File: config.mk
export PLATFORM = ihp-sg13g2
export DESIGN_NAME = mem_arbiter
export DESIGN_NICKNAME = d
export VERILOG_FILES = /design/src/rtl/rv32i_pkg.sv /design/src/rtl/arb_timeout_counter.sv /design/src/rtl/mem_arbiter.sv
export SDC_FILE = /design/constraint.sdc
export NUM_CORES = 1
export LEC_CHECK = 0
export ABC_AREA = 1
export CAP_MARGIN = 20
export CELL_PAD_IN_SITES_DETAIL_PLACEMENT = 0
export CELL_PAD_IN_SITES_GLOBAL_PLACEMENT = 1
export CORE_UTILIZATION = 45
export DETAILED_ROUTE_END_ITERATION = 10
export DONT_BUFFER_PORTS = 1
export GPL_ROUTABILITY_DRIVEN = 0
export PLACE_DENSITY = 0.83
export SYNTH_ARGS = -nofsm -noshare
export SYNTH_HDL_FRONTEND = slang
export SYNTH_SLANG_ARGS = --single-unit
File: constraint.sdc
create_clock -name clk -period 1.06 [get_ports clk]
set_input_delay 0.053 -clock clk [delete_from_list [all_inputs] [get_ports clk]]
set_output_delay 0.053 -clock clk [all_outputs]
set_load 0.02 [all_outputs]
File: src/rtl/rv32i_pkg.sv
// Shared types and constants for the unified instruction/data memory port.
package rv32i_pkg;

  localparam int XLEN = 32;
  localparam logic [3:0] FETCH_MASK = 4'b1111;

  typedef enum logic [1:0] {
    IDLE   = 2'd0,
    BUSY_I = 2'd1,
    BUSY_D = 2'd2
  } arb_state_e;

  typedef struct packed {
    logic            we_re;
    logic [3:0]      mask;
    logic [XLEN-1:0] addr;
    logic [XLEN-1:0] wdata;
  } mem_req_t;

endpackage

File: src/rtl/arb_timeout_counter.sv
// Saturating busy-cycle counter; tc_o flags the last cycle before a timeout.
module arb_timeout_counter #(
  parameter int TIMEOUT = 255
) (
  input  logic clk,
  input  logic rst,
  input  logic clr_i,
  input  logic en_i,
  output logic tc_o
);

  localparam int CntW = $clog2(TIMEOUT + 1);
  localparam logic [CntW-1:0] TcVal  = CntW'(TIMEOUT - 1);
  localparam logic [CntW-1:0] SatVal = CntW'(TIMEOUT);

  logic [CntW-1:0] cnt_q, cnt_d;

  always_comb begin
    cnt_d = cnt_q;
    if (clr_i) begin
      cnt_d = '0;
    end else if (en_i && (cnt_q != SatVal)) begin
      cnt_d = cnt_q + CntW'(1);
    end
  end

  always_ff @(posedge clk) begin
    if (rst) begin
      cnt_q <= '0;
    end else begin
      cnt_q <= cnt_d;
    end
  end

  assign tc_o = (cnt_q == TcVal);

endmodule

File: src/rtl/mem_arbiter.sv
// Arbitrates one memory port between fetch and load/store, one access in flight,
// round-robin under contention, with a timeout error response.
module mem_arbiter
  import rv32i_pkg::*;
#(
  parameter int DataWidth = 32,
  parameter int TIMEOUT   = 255
) (
  input  logic                 clk,
  input  logic                 rst,
  input  logic                 if_req,
  input  logic [DataWidth-1:0] if_addr,
  output logic                 if_gnt,
  output logic                 if_valid,
  output logic                 if_err,
  output logic [DataWidth-1:0] if_rdata,
  input  logic                 d_req,
  input  logic                 d_we_re,
  input  logic [3:0]           d_mask,
  input  logic [DataWidth-1:0] d_addr,
  input  logic [DataWidth-1:0] d_wdata,
  output logic                 d_gnt,
  output logic                 d_valid,
  output logic                 d_err,
  output logic [DataWidth-1:0] d_rdata,
  output logic                 mem_request,
  output logic                 mem_we_re,
  output logic [3:0]           mem_mask,
  output logic [DataWidth-1:0] mem_addr,
  output logic [DataWidth-1:0] mem_wdata,
  input  logic                 mem_valid,
  input  logic [DataWidth-1:0] mem_rdata
);

  arb_state_e state_q, state_d;
  logic last_d_q, last_d_d;
  mem_req_t req_q, req_d, req_sel;
  logic mem_request_q, mem_request_d;
  logic if_gnt_q, if_gnt_d, d_gnt_q, d_gnt_d;
  logic if_valid_q, if_valid_d, d_valid_q, d_valid_d;
  logic if_err_q, if_err_d, d_err_q, d_err_d;
  logic [DataWidth-1:0] if_rdata_q, if_rdata_d, d_rdata_q, d_rdata_d;
  logic pick_d, cnt_clr, cnt_en, cnt_tc;

  // On a tie the requester that was not served last wins.
  assign pick_d = d_req && (!if_req || !last_d_q);

  always_comb begin
    if (pick_d) begin
      req_sel.we_re = d_we_re;
      req_sel.mask  = d_mask;
      req_sel.addr  = d_addr;
      req_sel.wdata = d_wdata;
    end else begin
      req_sel.we_re = 1'b0;
      req_sel.mask  = FETCH_MASK;
      req_sel.addr  = if_addr;
      req_sel.wdata = '0;
    end
  end

  always_comb begin
    state_d       = state_q;
    last_d_d      = last_d_q;
    req_d         = req_q;
    mem_request_d = mem_request_q;
    if_gnt_d      = 1'b0;
    d_gnt_d       = 1'b0;
    if_valid_d    = 1'b0;
    d_valid_d     = 1'b0;
    if_err_d      = 1'b0;
    d_err_d       = 1'b0;
    if_rdata_d    = if_rdata_q;
    d_rdata_d     = d_rdata_q;
    cnt_clr       = 1'b0;
    cnt_en        = 1'b0;
    case (state_q)
      IDLE: begin
        if (if_req || d_req) begin
          state_d       = pick_d ? BUSY_D : BUSY_I;
          last_d_d      = pick_d;
          req_d         = req_sel;
          mem_request_d = 1'b1;
          if_gnt_d      = !pick_d;
          d_gnt_d       = pick_d;
          cnt_clr       = 1'b1;
        end
      end
      BUSY_I, BUSY_D: begin
        // A response arriving on the terminal cycle still counts as success.
        if (mem_valid || cnt_tc) begin
          state_d       = IDLE;
          mem_request_d = 1'b0;
          if (state_q == BUSY_D) begin
            d_valid_d = 1'b1;
            d_err_d   = !mem_valid;
            d_rdata_d = mem_valid ? mem_rdata : '0;
          end else begin
            if_valid_d = 1'b1;
            if_err_d   = !mem_valid;
            if_rdata_d = mem_valid ? mem_rdata : '0;
          end
        end else begin
          cnt_en = 1'b1;
        end
      end
      default: begin
        state_d       = IDLE;
        mem_request_d = 1'b0;
      end
    endcase
  end

  always_ff @(posedge clk) begin
    if (rst) begin
      state_q       <= IDLE;
      last_d_q      <= 1'b1;
      req_q         <= '0;
      mem_request_q <= 1'b0;
      if_gnt_q      <= 1'b0;
      d_gnt_q       <= 1'b0;
      if_valid_q    <= 1'b0;
      d_valid_q     <= 1'b0;
      if_err_q      <= 1'b0;
      d_err_q       <= 1'b0;
      if_rdata_q    <= '0;
      d_rdata_q     <= '0;
    end else begin
      state_q       <= state_d;
      last_d_q      <= last_d_d;
      req_q         <= req_d;
      mem_request_q <= mem_request_d;
      if_gnt_q      <= if_gnt_d;
      d_gnt_q       <= d_gnt_d;
      if_valid_q    <= if_valid_d;
      d_valid_q     <= d_valid_d;
      if_err_q      <= if_err_d;
      d_err_q       <= d_err_d;
      if_rdata_q    <= if_rdata_d;
      d_rdata_q     <= d_rdata_d;
    end
  end

  arb_timeout_counter #(.TIMEOUT(TIMEOUT)) u_timeout (
    .clk   (clk),
    .rst   (rst),
    .clr_i (cnt_clr),
    .en_i  (cnt_en),
    .tc_o  (cnt_tc)
  );

  assign if_gnt      = if_gnt_q;
  assign if_valid    = if_valid_q;
  assign if_err      = if_err_q;
  assign if_rdata    = if_rdata_q;
  assign d_gnt       = d_gnt_q;
  assign d_valid     = d_valid_q;
  assign d_err       = d_err_q;
  assign d_rdata     = d_rdata_q;
  assign mem_request = mem_request_q;
  assign mem_we_re   = req_q.we_re;
  assign mem_mask    = req_q.mask;
  assign mem_addr    = req_q.addr;
  assign mem_wdata   = req_q.wdata;

endmodule
==> impl_results.md, run 1 <==
- Metal3 Resource Use GR: 0.147
- Share of cells above drive strength 1: 0.157
- Global routing's busiest layer: Metal2
- HPWL Detailed: 22400 µm
- Vias in the first global route: 6150
- Net count, final: 1178
- Global-route wire length before repair: 47000 µm
- Failing checks: hold timing, fanout limit, setup timing
- Max Slew Vio Count: 0
- Final ANT Viol Nets: 0
- Crit path time final: 1110 ps
- RSZ-0062 raised after global routing: yes
- Overall global routing resource usage: 0.105
- GR Layer Usage Metal4: 0.00471
- Drt pass-1 iters: 5
- Initial DRC count: 471
- Synth Area per Inst: 17.6 µm²
- Clock sinks: 151
- Post-synthesis sequential area ratio: 0.614
- Inst Count DP: 856
- Starting density of the core: 0.465
- Crit Path Category: flop to flop
- Max-fanout violation count: 2
- Clk root buf: buf_8
- Max frequency: 901 MHz
- Final Power: 0.0163 W
- Die W: 199 µm
- Relative slew slack: 0.791
- Tapcell count: 0
- Top Ports: 278
- Initial antenna violation count: 0
- Final Routed Wirelength: 32700 µm
- Ys Warns: 1
- Max clock buf depth: 3
- Synth Cell Area: 12100 µm²
- Slew at the pin closest to its max-slew limit: 524 ps
- Status: complete, but fails checks
- Fillers: 1142
- HP Class: primary input to flop
- Worst VDD drop: 0.0307 V
- # diodes: 0
- H-tree Lvls: 5
- Final Cycle Share: 1.05
- Yosys top cell area share: 0.614
- Die outline height: 199 µm
- Vias: 6172
- DRC viols: 0
- Worst setup margin: -49.7 ps
- Crit path DAT: 1350 ps
- Post-route insts no fill: 1047
- Clock skew: 4.11 ps
- Metal2 GRT Util: 0.284
- Final core utilization: 0.678
- Row count: 42
- Clk pin slew, worst setup/hold paths: 30 ps
- CP peak stage delay: 190 ps
- CP max FO: 8
- Startpoint types: flop
- # setup viols final: 21
- Core area: 25900 µm²
- Top cells by area, synth: dfrbpq_1 (61%), nand2_1 (8.3%), a22oi_1 (4.9%), a21oi_1 (4.4%), nand3_1 (4.4%)
- CTS tree: done
- Largest net degree at the start of global routing: 103
- Clock Latency Late Sink: 370 ps
- Hold Worst Slack: -245 ps
- Yosys top cell by area: dfrbpq_1
- Vias per Instance: 5.89
- Overflow after GRT: 0
- Slowest cell on the critical path: dfrbpq_2
- Leak pwr: 682 nW
- CP endpoint kind: flop
- Top cell by count, worst path: buf_16
- Critical-path cell list: nor2_2 > o21ai_1 > buf_2 > nor3_2 > buf_8 > buf_16 > buf_16 > nand2_2 > nand3_1
- Number of synthesized register bits: 151
- Layout area overhead: 45.7%
- Pwr per Cell Area: 929 nW/µm²
- Wire length per cell: 31.2 µm
- Port bufs: 0
- Max cap viols: 0
- CP Data Required Time: 1300 ps
- Hold Vio Cnt, Final: 101
- Post-Syn Instances: 684
- Count of cell types in the netlist: 23
- CTS buffer count: 49
- DIE AREA: 39500 µm²
## per-stage QoR
stage	hold WS (ps)	cell area, µm²	setup TNS (ps)	worst slack (ps)
global placement	140	13400	-0.145	-0.145
global route	-232	17600	-3690	-106
finish	-245	17600	-408	-49.7
CTS	-248	16800	-190	-26.6
detailed placement	139	13400	-600	-39.2
floorplan	152	13100	0	132
## critical path, delay by kind of cell, from the launching register on
kind / cells / cell delay (ps)
buffers and inverters: 4 / 370
and+or+nand+nor: 4 / 310
DFF: 1 / 190
AOI/OAI and AO/OA: 1 / 110
## layout make-up
cell class | instances | area, µm² | area share
sequential | 151 | 7400 | 0.421
multi-input combinational | 447 | 4010 | 0.228
clock inverter | 9 | 49.0 | 0.00279
clock buffer | 49 | 1500 | 0.0856
tie | 151 | 1100 | 0.0624
inverter | 33 | 201 | 0.0115
timing repair buffer | 207 | 3310 | 0.188
## cells in the final DEF (no fill, tap or decap), types with 11 or more instances in the layout
| cell | n |
|---|---|
| a21oi_1 | 57 |
| a22oi_1 | 54 |
| buf_1 | 35 |
| buf_16 | 22 |
| buf_2 | 14 |
| buf_4 | 14 |
| buf_8 | 60 |
| dfrbpq_1 | 148 |
| dlygate4sd3_1 | 111 |
| inv_1 | 36 |
| nand2_1 | 119 |
| nand2_2 | 20 |
| nand2b_1 | 22 |
| nand3_1 | 58 |
| nor2_1 | 44 |
| nor2_2 | 11 |
| o21ai_1 | 40 |
| tiehi | 151 |
## flip-flops by register name, summed over array words and instances, names as in the netlist
register,count
if_valid,1
mem_addr,32
d_err,1
if_rdata,32
d_valid,1
mem_wdata,32
if_gnt,1
if_err,1
mem_we_re,1
d_rdata,32
u_timeout.cnt_q,8
mem_mask,4
d_gnt,1
state_q,2
last_d_q,1
mem_request,1
## power by group
part           internal (W)  switching, W
logic              0.000735      0.000628
clock network       0.00449       0.00195
registers           0.00815      0.000364
total                0.0134       0.00294
## synth_stat cells
cell type,instances
nor3_2,2
a22oi_1,54
inv_1,30
nand2_1,138
nand2b_1,22
nor2b_1,6
a21oi_1,59
buf_2,6
nand3_1,58
dfrbpq_1,151
a21oi_2,1
nor2_1,51
and2_1,1
nand4_1,1
tiehi,1
buf_4,12
inv_2,3
buf_8,9
buf_1,25
o21ai_1,40
nor2_2,4
nand2_2,1
nor3_1,9
## per-layer routing
layer	wire (µm)	share of wire
Metal5	49	0.0015
Metal4	1710	0.052
Metal3	12900	0.40
Metal2	18000	0.55
## logic make-up after synthesis
logic type	after synthesis	share of synthesized area
AO/OA/AOI/OAI	154	0.124
AND/OR/NAND/NOR	293	0.194
buffers and inverters	85	0.0670
other	1	0.000602
flip-flops	151	0.614
## worst paths after layout
kind	startpoint	to	slack [ps]	cells after the start
max	state_q[0]	mem_addr[17]	-50	9
min	rst	mem_wdata[1]	-240	1
max reg2reg	state_q[0]	mem_addr[17]	-50	9
min reg2reg	last_d_q	last_d_q	290	2
## what timing repair did
action                                  in CTS  in global routing
pin swaps                                    1                 49
resized for setup                           13                 98
endpoints found under the setup margin      84                132
endpoints found under the hold margin      143                100
hold buffers                               108                  3
setup buffers                               10                 14
Power figures use the tool's default switching activity.
==> inputs of run 2 (changes only) <==
--- a/config.mk
+++ b/config.mk
@@ -15,4 +15,5 @@
 export GPL_ROUTABILITY_DRIVEN = 0
 export PLACE_DENSITY = 0.83
+export SKIP_CTS_REPAIR_TIMING = 1
 export SYNTH_ARGS = -nofsm -noshare
 export SYNTH_HDL_FRONTEND = slang
==> constraint.sdc (replaced) <==
create_clock -name clk -period 1.06 [get_ports clk]
set_input_delay 0.053 -clock clk [delete_from_list [all_inputs] [get_ports clk]]
set_output_delay 0.053 -clock clk [all_outputs]
set_load 0.1 [all_outputs]
==> run 2 against run 1 <==
Net effect:
- the run still ends with hold timing, fanout limit, setup timing unresolved
- power up 6.0%
- clock skew up 1.6 ps
- die area unchanged
- final area up 5.5%
- sequential power down 2.6%
- combinational power up 87%
- clock power about the same
- wire length up 2.1%
- core utilization up 3.8 points
- largest power group unchanged
==> impl_results.md, run 2 (same netlist as run 1, synthesis figures left out) <==
- CTS buffer count: 49 (unchanged)
- Status: complete, but fails checks
- Highest-count cells in the layout ignoring fill and taps: buf_1 (166), tiehi (151), dfrbpq_1 (149)
- Hold Worst Slack: -240 ps (+4.60 ps)
- Failing checks: hold timing, fanout limit, setup timing
- Hold Vio Cnt, Final: 110 (+8.9%)
- Initial antenna violation count: 0 (unchanged)
- Max-fanout violation count: 2 (unchanged)
- Global-route wire length before repair: 42100 µm (-10%)
- Worst VDD drop: 0.0152 V (-50%)
- Vias: 6551 (+6.1%)
- # diodes: 0 (unchanged)
- Max cap viols: 0 (unchanged)
- # setup viols final: 4 (-81%)
- Net count, final: 1315 (+12%)
- Worst setup margin: -29.3 ps (+20.4 ps)
- Row count: 42 (unchanged)
- Final Power: 0.0173 W (+6.0%)
- Clock sinks: 151 (unchanged)
- Slew at the pin closest to its max-slew limit: 463 ps (-60.9 ps)
- Max frequency: 918 MHz (+1.9%)
- Drt pass-1 iters: 4 (-1)
- Crit Path Category: flop to flop
- Place WS: -87.5 ps (-48.3 ps)
- RSZ-0062 raised after global routing: yes
- Clock skew: 5.75 ps (+1.64 ps)
- Vias per Instance: 5.53 (-6.1%)
- HP Class: primary input to flop
- DRC viols: 0 (unchanged)
- Crit path DAT: 1320 ps (-30 ps)
- Clk pin slew, worst setup/hold paths: 30 ps (about the same)
- Commonest non-fill, non-tap cell in the layout: buf_1
- Clk root buf: buf_8
- Relative slew slack: 0.815 (+0.0243)
- Final Routed Wirelength: 33400 µm (+2.1%)
- Overflow after GRT: 0 (unchanged)
- Max clock buf depth: 3 (unchanged)
- FF/Latch Area: 7400 µm² (about the same)
- Die W: 199 µm (unchanged)
- Pwr per Cell Area: 933 nW/µm² (+0.43%)
- CTS tree: done
- Final Cycle Share: 1.03 (-0.0193)
- Wire length per cell: 28.2 µm (-9.7%)
- Final ANT Viol Nets: 0 (unchanged)
- Leak pwr: 631 nW (-7.4%)
- Multi-input gate area: 4020 µm² (+0.36%)
- CP endpoint kind: flop
- Top Ports: 278 (unchanged)
- HPWL Detailed: 22600 µm (+0.70%)
- Crit path time final: 1090 ps (-20.4 ps)
- Core area: 25900 µm² (unchanged)
- CP Data Required Time: 1290 ps (about the same)
- Startpoint types: flop
- Share of cells above drive strength 1: 0.141 (-0.0156)
- Layout area overhead: 53.8%
- Starting density of the core: 0.465 (unchanged)
- Overall global routing resource usage: 0.0941 (-0.0111)
- Fillers: 1097 (-3.9%)
- Die outline height: 199 µm (unchanged)
- Initial DRC count: 350 (-26%)
- CP max FO: 8 (unchanged)
- Tapcell count: 0 (unchanged)
- Port bufs: 0 (unchanged)
- Vias in the first global route: 5969 (-2.9%)
- Largest net degree at the start of global routing: 103 (unchanged)
- Clock Latency Late Sink: 370 ps (about the same)
- DIE AREA: 39500 µm² (unchanged)
- Max Slew Vio Count: 0 (unchanged)
- H-tree Lvls: 5 (unchanged)
run 2: layout make-up:
class	instances	area share
sequential	151	0.399
inverter	33	0.0107
clock inverter	9	0.00264
timing repair buffer	344	0.230
tie	151	0.0591
clock buffer	49	0.0811
multi-input combinational	447	0.217
run 2: power breakdown:
group          internal [W]  switching (W)
registers           0.00815       0.000151
clock network       0.00450        0.00197
logic              0.000781        0.00176
run 2: worst paths after layout:
kind | from | to | slack (ps) | cells after the start
worst min-delay path | rst | mem_wdata[29] | -240 | 1
worst max-delay path | state_q[1] | mem_addr[23] | -30 | 9
worst max register to register | state_q[1] | mem_addr[23] | -30 | 9
worst min register to register | d_rdata[1] | d_rdata[1] | 290 | 2
run 2: metal layers:
layer | track usage | up-vias | routed length, µm
Metal2 | 0.242 | 3063 | 19100
Metal5 | 0 | - | 15
Metal3 | 0.144 | 227 | 13000
Metal1 | - | 3259 | -
Metal4 | 0 | 2 | 1300
run 2: worst max-delay path, stage by stage, from the launching register on:
cell      delay (ps)
dfrbpq_2         190
nor2_2            40
o21ai_1          100
buf_2            170
inv_4             30
nor2_2            90
buf_8            110
buf_16            70
a22oi_1           80
o21ai_1           70
run 2: through the flow:
step	instances	hold slack, ps	cell area [µm²]	setup TNS [ps]	utilization
CTS	1053	-252	15900	-3610	0.614
floorplan	834	152	13100	0	-
finish	1184	-240	18500	-75.9	0.716
global placement	995	139	14400	-478	0.555
global route	1184	-224	18500	-2830	0.716
detailed placement	995	143	14400	-2740	0.555
==> inputs of run 3 (changes only) <==
CAP_MARGIN = 10   (was 20)
RECOVER_POWER = 25   (was default)
SYNTH_HIERARCHICAL = 1   (was default)
==> run 3 against run 2 <==
Net effect:
- the run still ends with hold timing, fanout limit, setup timing unresolved
- sequential power up 2%
- final area up 1.5%
- first-iteration DRC count up 26%
- critical path type unchanged
==> impl_results.md, run 3 <==
- Critical R2R Launch: u_timeout/cnt_q[2]
- Vias in the first global route: 6373 (+6.8%)
- Largest family of logic cells by synthesized area: simple AND/OR/NAND/NOR gates
- FF/Latch Area: 7400 µm² (about the same)
- # diodes: 0 (unchanged)
- CP endpoint kind: flop
- Failing checks: hold timing, fanout limit, setup timing
- Vias: 6768 (+3.3%)
- Clk pin slew, worst setup/hold paths: 30 ps (about the same)
- Clk root buf: buf_8
- Ys Warns: 4 (+3)
- Final core utilization: 0.697 (-0.0184)
- Inst Count DP: 1084 (+8.9%)
- Startpoint types: flop
- Relative slew slack: 0.814 (-0.00146)
- # setup viols final: 57 (+53)
- Post-synthesis sequential area ratio: 0.591 (-0.0229)
- CTS tree: done
- CP Data Required Time: 1310 ps (+20 ps)
- DIE AREA: 40700 µm² (+3.2%)
- Total negative slack: -717 ps (-641 ps)
- Post-synthesis compound-gate area fraction: 0.155 (+0.0308)
- Clock power share: 0.357 (-0.017)
- Crit path from: u_timeout/cnt_q[2]
- Number of synthesized register bits: 151 (unchanged)
- Initial antenna violation count: 0 (unchanged)
- Top post-synthesis cells by count: nand2_1 (211), dfrbpq_1 (151), a21oi_1 (139)
- RSZ-0062 raised after global routing: yes
- Largest net degree at the start of global routing: 99 (-3.9%)
- Port bufs: 0 (unchanged)
- Top Ports: 278 (unchanged)
- Die W: 202 µm (+1.6%)
- Initial DRC count: 442 (+26%)
- WL Metal3: 14400 µm (+11%)
- Max cap viols: 0 (unchanged)
- Overall global routing resource usage: 0.0933 (-0.000805)
- Clock sinks: 151 (unchanged)
- Slowest cell on the critical path: dfrbpq_2
- Net count, final: 1390 (+5.7%)
- Crit Path Category: flop to flop
- Yosys top cell by area: dfrbpq_1
- Synth Cell Area: 12500 µm² (+3.9%)
- Top FF cell, synth: dfrbpq_1
- Top cells by area, synth: dfrbpq_1 (59%), nand2_1 (12%), a21oi_1 (10%), o21ai_1 (3.2%), inv_1 (2.5%)
- Sequential share of power: 0.469 (-0.011)
- Final Routed Wirelength: 33900 µm (+1.7%)
- Worst setup margin: -54.3 ps (-25.0 ps)
- Leak pwr: 666 nW (+5.5%)
- Vias per Instance: 5.38 (-2.8%)
- Layout area overhead: 50.3%
- Overflow after GRT: 0 (unchanged)
- Most numerous cell in the Yosys netlist: nand2_1
- Hold Vio Cnt, Final: 104 (-5.5%)
- Commonest non-fill, non-tap cell in the layout: nand2_1
- Row count: 43 (+2.4%)
- CP peak stage delay: 180 ps (about the same)
- Crit path DAT: 1360 ps (+40 ps)
- CP max FO: 4 (-4)
- Int Power: 0.0136 W (+1.4%)
- Crit path time final: 1110 ps (+25.0 ps)
- XOR/XNOR share of the synthesized area: 0.00464 (+0.00464)
- Max-fanout violation count: 1 (-1)
- Die outline height: 202 µm (+1.6%)
- Slew at the pin closest to its max-slew limit: 467 ps (+3.66 ps)
- Count of cell types in the netlist: 24 (+4.3%)
- Clock skew: 4.92 ps (-0.832 ps)
- Pwr per Cell Area: 958 nW/µm² (+2.6%)
- Max Slew Vio Count: 0 (unchanged)
- H-tree Lvls: 5 (unchanged)
- Worst hold start: mem_valid
- HPWL Detailed: 22600 µm (+0.24%)
- Wire length per cell: 27.0 µm (-4.3%)
- Starting density of the core: 0.464 (-0.00142)
- Synth Area per Inst: 16.3 µm² (-7.5%)
- Worst VDD drop: 0.0103 V (-32%)
- Net Sw Frac: 0.245 (+0.0206)
- Critical-path cell list: nand2_2 > inv_2 > nand3_1 > nor2_2 > nor2_2 > nand2_2 > inv_4 > nand4_1 > buf_2 > nor2b_2 > nor2b_1 > nor2b_2
- Share of cells above drive strength 1: 0.159 (+0.0178)
- CTS buffer count: 49 (unchanged)
- Metal2 wire length: 18000 µm (-5.6%)
- Multiplexer share of the synthesized area: 0 (unchanged)
- Multi-input gate area: 4410 µm² (+9.7%)
- Top layer reached by signal wires: Metal4
- Final ANT Viol Nets: 0 (unchanged)
- Fillers: 1203 (+9.7%)
- Net Switching: 0.00441 W (+14%)
- Drt pass-1 iters: 4 (unchanged)
- Status: complete, but fails checks
- Tapcell count: 0 (unchanged)
- Simple-gate area share of the yosys netlist: 0.172 (-0.0217)
- Post-route insts no fill: 1259 (+6.3%)
- Yosys top cell area share: 0.591 (-0.0229)
- DR WL Metal4: 1520 µm (+16%)
- Global-route wire length before repair: 43900 µm (+4.3%)
- Core area: 27000 µm² (+4.2%)
- Hold Worst Slack: -247 ps (-6.30 ps)
- DRC viols: 0 (unchanged)
- Max clock buf depth: 3 (unchanged)
- Max frequency: 897 MHz (-2.2%)
- Clock Latency Late Sink: 370 ps (about the same)
- Logic pwr share: 0.174 (+0.027)
- Highest-count cells in the layout ignoring fill and taps: nand2_1 (177), buf_1 (168), tiehi (151)
- Post-Syn Instances: 768 (+12%)
- Final Cycle Share: 1.05 (+0.0235)
- HP Class: primary input to flop
==> run 3: changes by cell type in the layout (fill, tap and decap cells not counted), sizes merged, moves of 6 or more <==
cell / change
dlygate4sd3: -14
nand2b: -21
nand3: -45
a21oi: +79
inv: +31
buf: +8
a22oi: -28
nand2: +77
nor2: -12
nor3: -6
==> run 3: stage by stage <==
| stage | worst slack (ps) | power, W | cell area [µm²] |
|---|---|---|---|
| 3_5_place_dp | -117 | 0.0112 | 15000 |
| 5_1_grt | -128 | 0.0185 | 18800 |
| 6_report | -54.3 | 0.0180 | 18800 |
| 2_1_floorplan | 8.50 | 0.0106 | 13600 |
| 3_3_place_gp | -34.8 | 0.0111 | 15000 |
| 4_1_cts | -123 | 0.0176 | 16600 |
==> run 3: cell type report <==
type | count | area share
Tie cell | 151 | 0.0582
Timing Repair Buffer | 338 | 0.212
Clock inverter | 9 | 0.00260
Sequential cell | 151 | 0.393
Inverter | 64 | 0.0200
Multi-Input combinational cell | 497 | 0.234
Clock buffer | 49 | 0.0799
==> run 3: logic make-up after synthesis <==
kind of cell / Yosys count
buf+inv: 118
compound gates: 209
xor+xnor: 4
other cells: 2
simple gates: 284
flops: 151
==> run 3: per-layer routing <==
metal | vias to the layer above | global-route usage
Metal4 | 0 | 0
Metal2 | 3102 | 0.224
Metal1 | 3440 | -
Metal3 | 226 | 0.156
Metal5 | - | 0
==> run 3: power groups by stage <==
stage	sequential [W]	combinational [W]	clock (W)
2_1_floorplan	0.00978	0.000840	0
6_report	0.00846	0.00314	0.00643
3_5_place_dp	0.00850	0.00266	0
5_1_grt	0.00848	0.00330	0.00676
4_1_cts	0.00844	0.00267	0.00652
3_3_place_gp	0.00849	0.00265	0
==> run 3: worst paths after layout <==
path / endpoint / slack [ps] / depth (start not counted)
worst max register to register: u_timeout/cnt_q[7] / -50 / 12
worst max-delay path: u_timeout/cnt_q[7] / -50 / 12
worst min-delay path: d_err / -250 / 1
worst min register to register: mem_request / 290 / 2
==> run 3: worst max-delay path: cells and delay by family, from the launching register on <==
kind	cells	cell delay (ps)
buffers and inverters	3	190
DFF	1	180
and+or+nand+nor	9	630
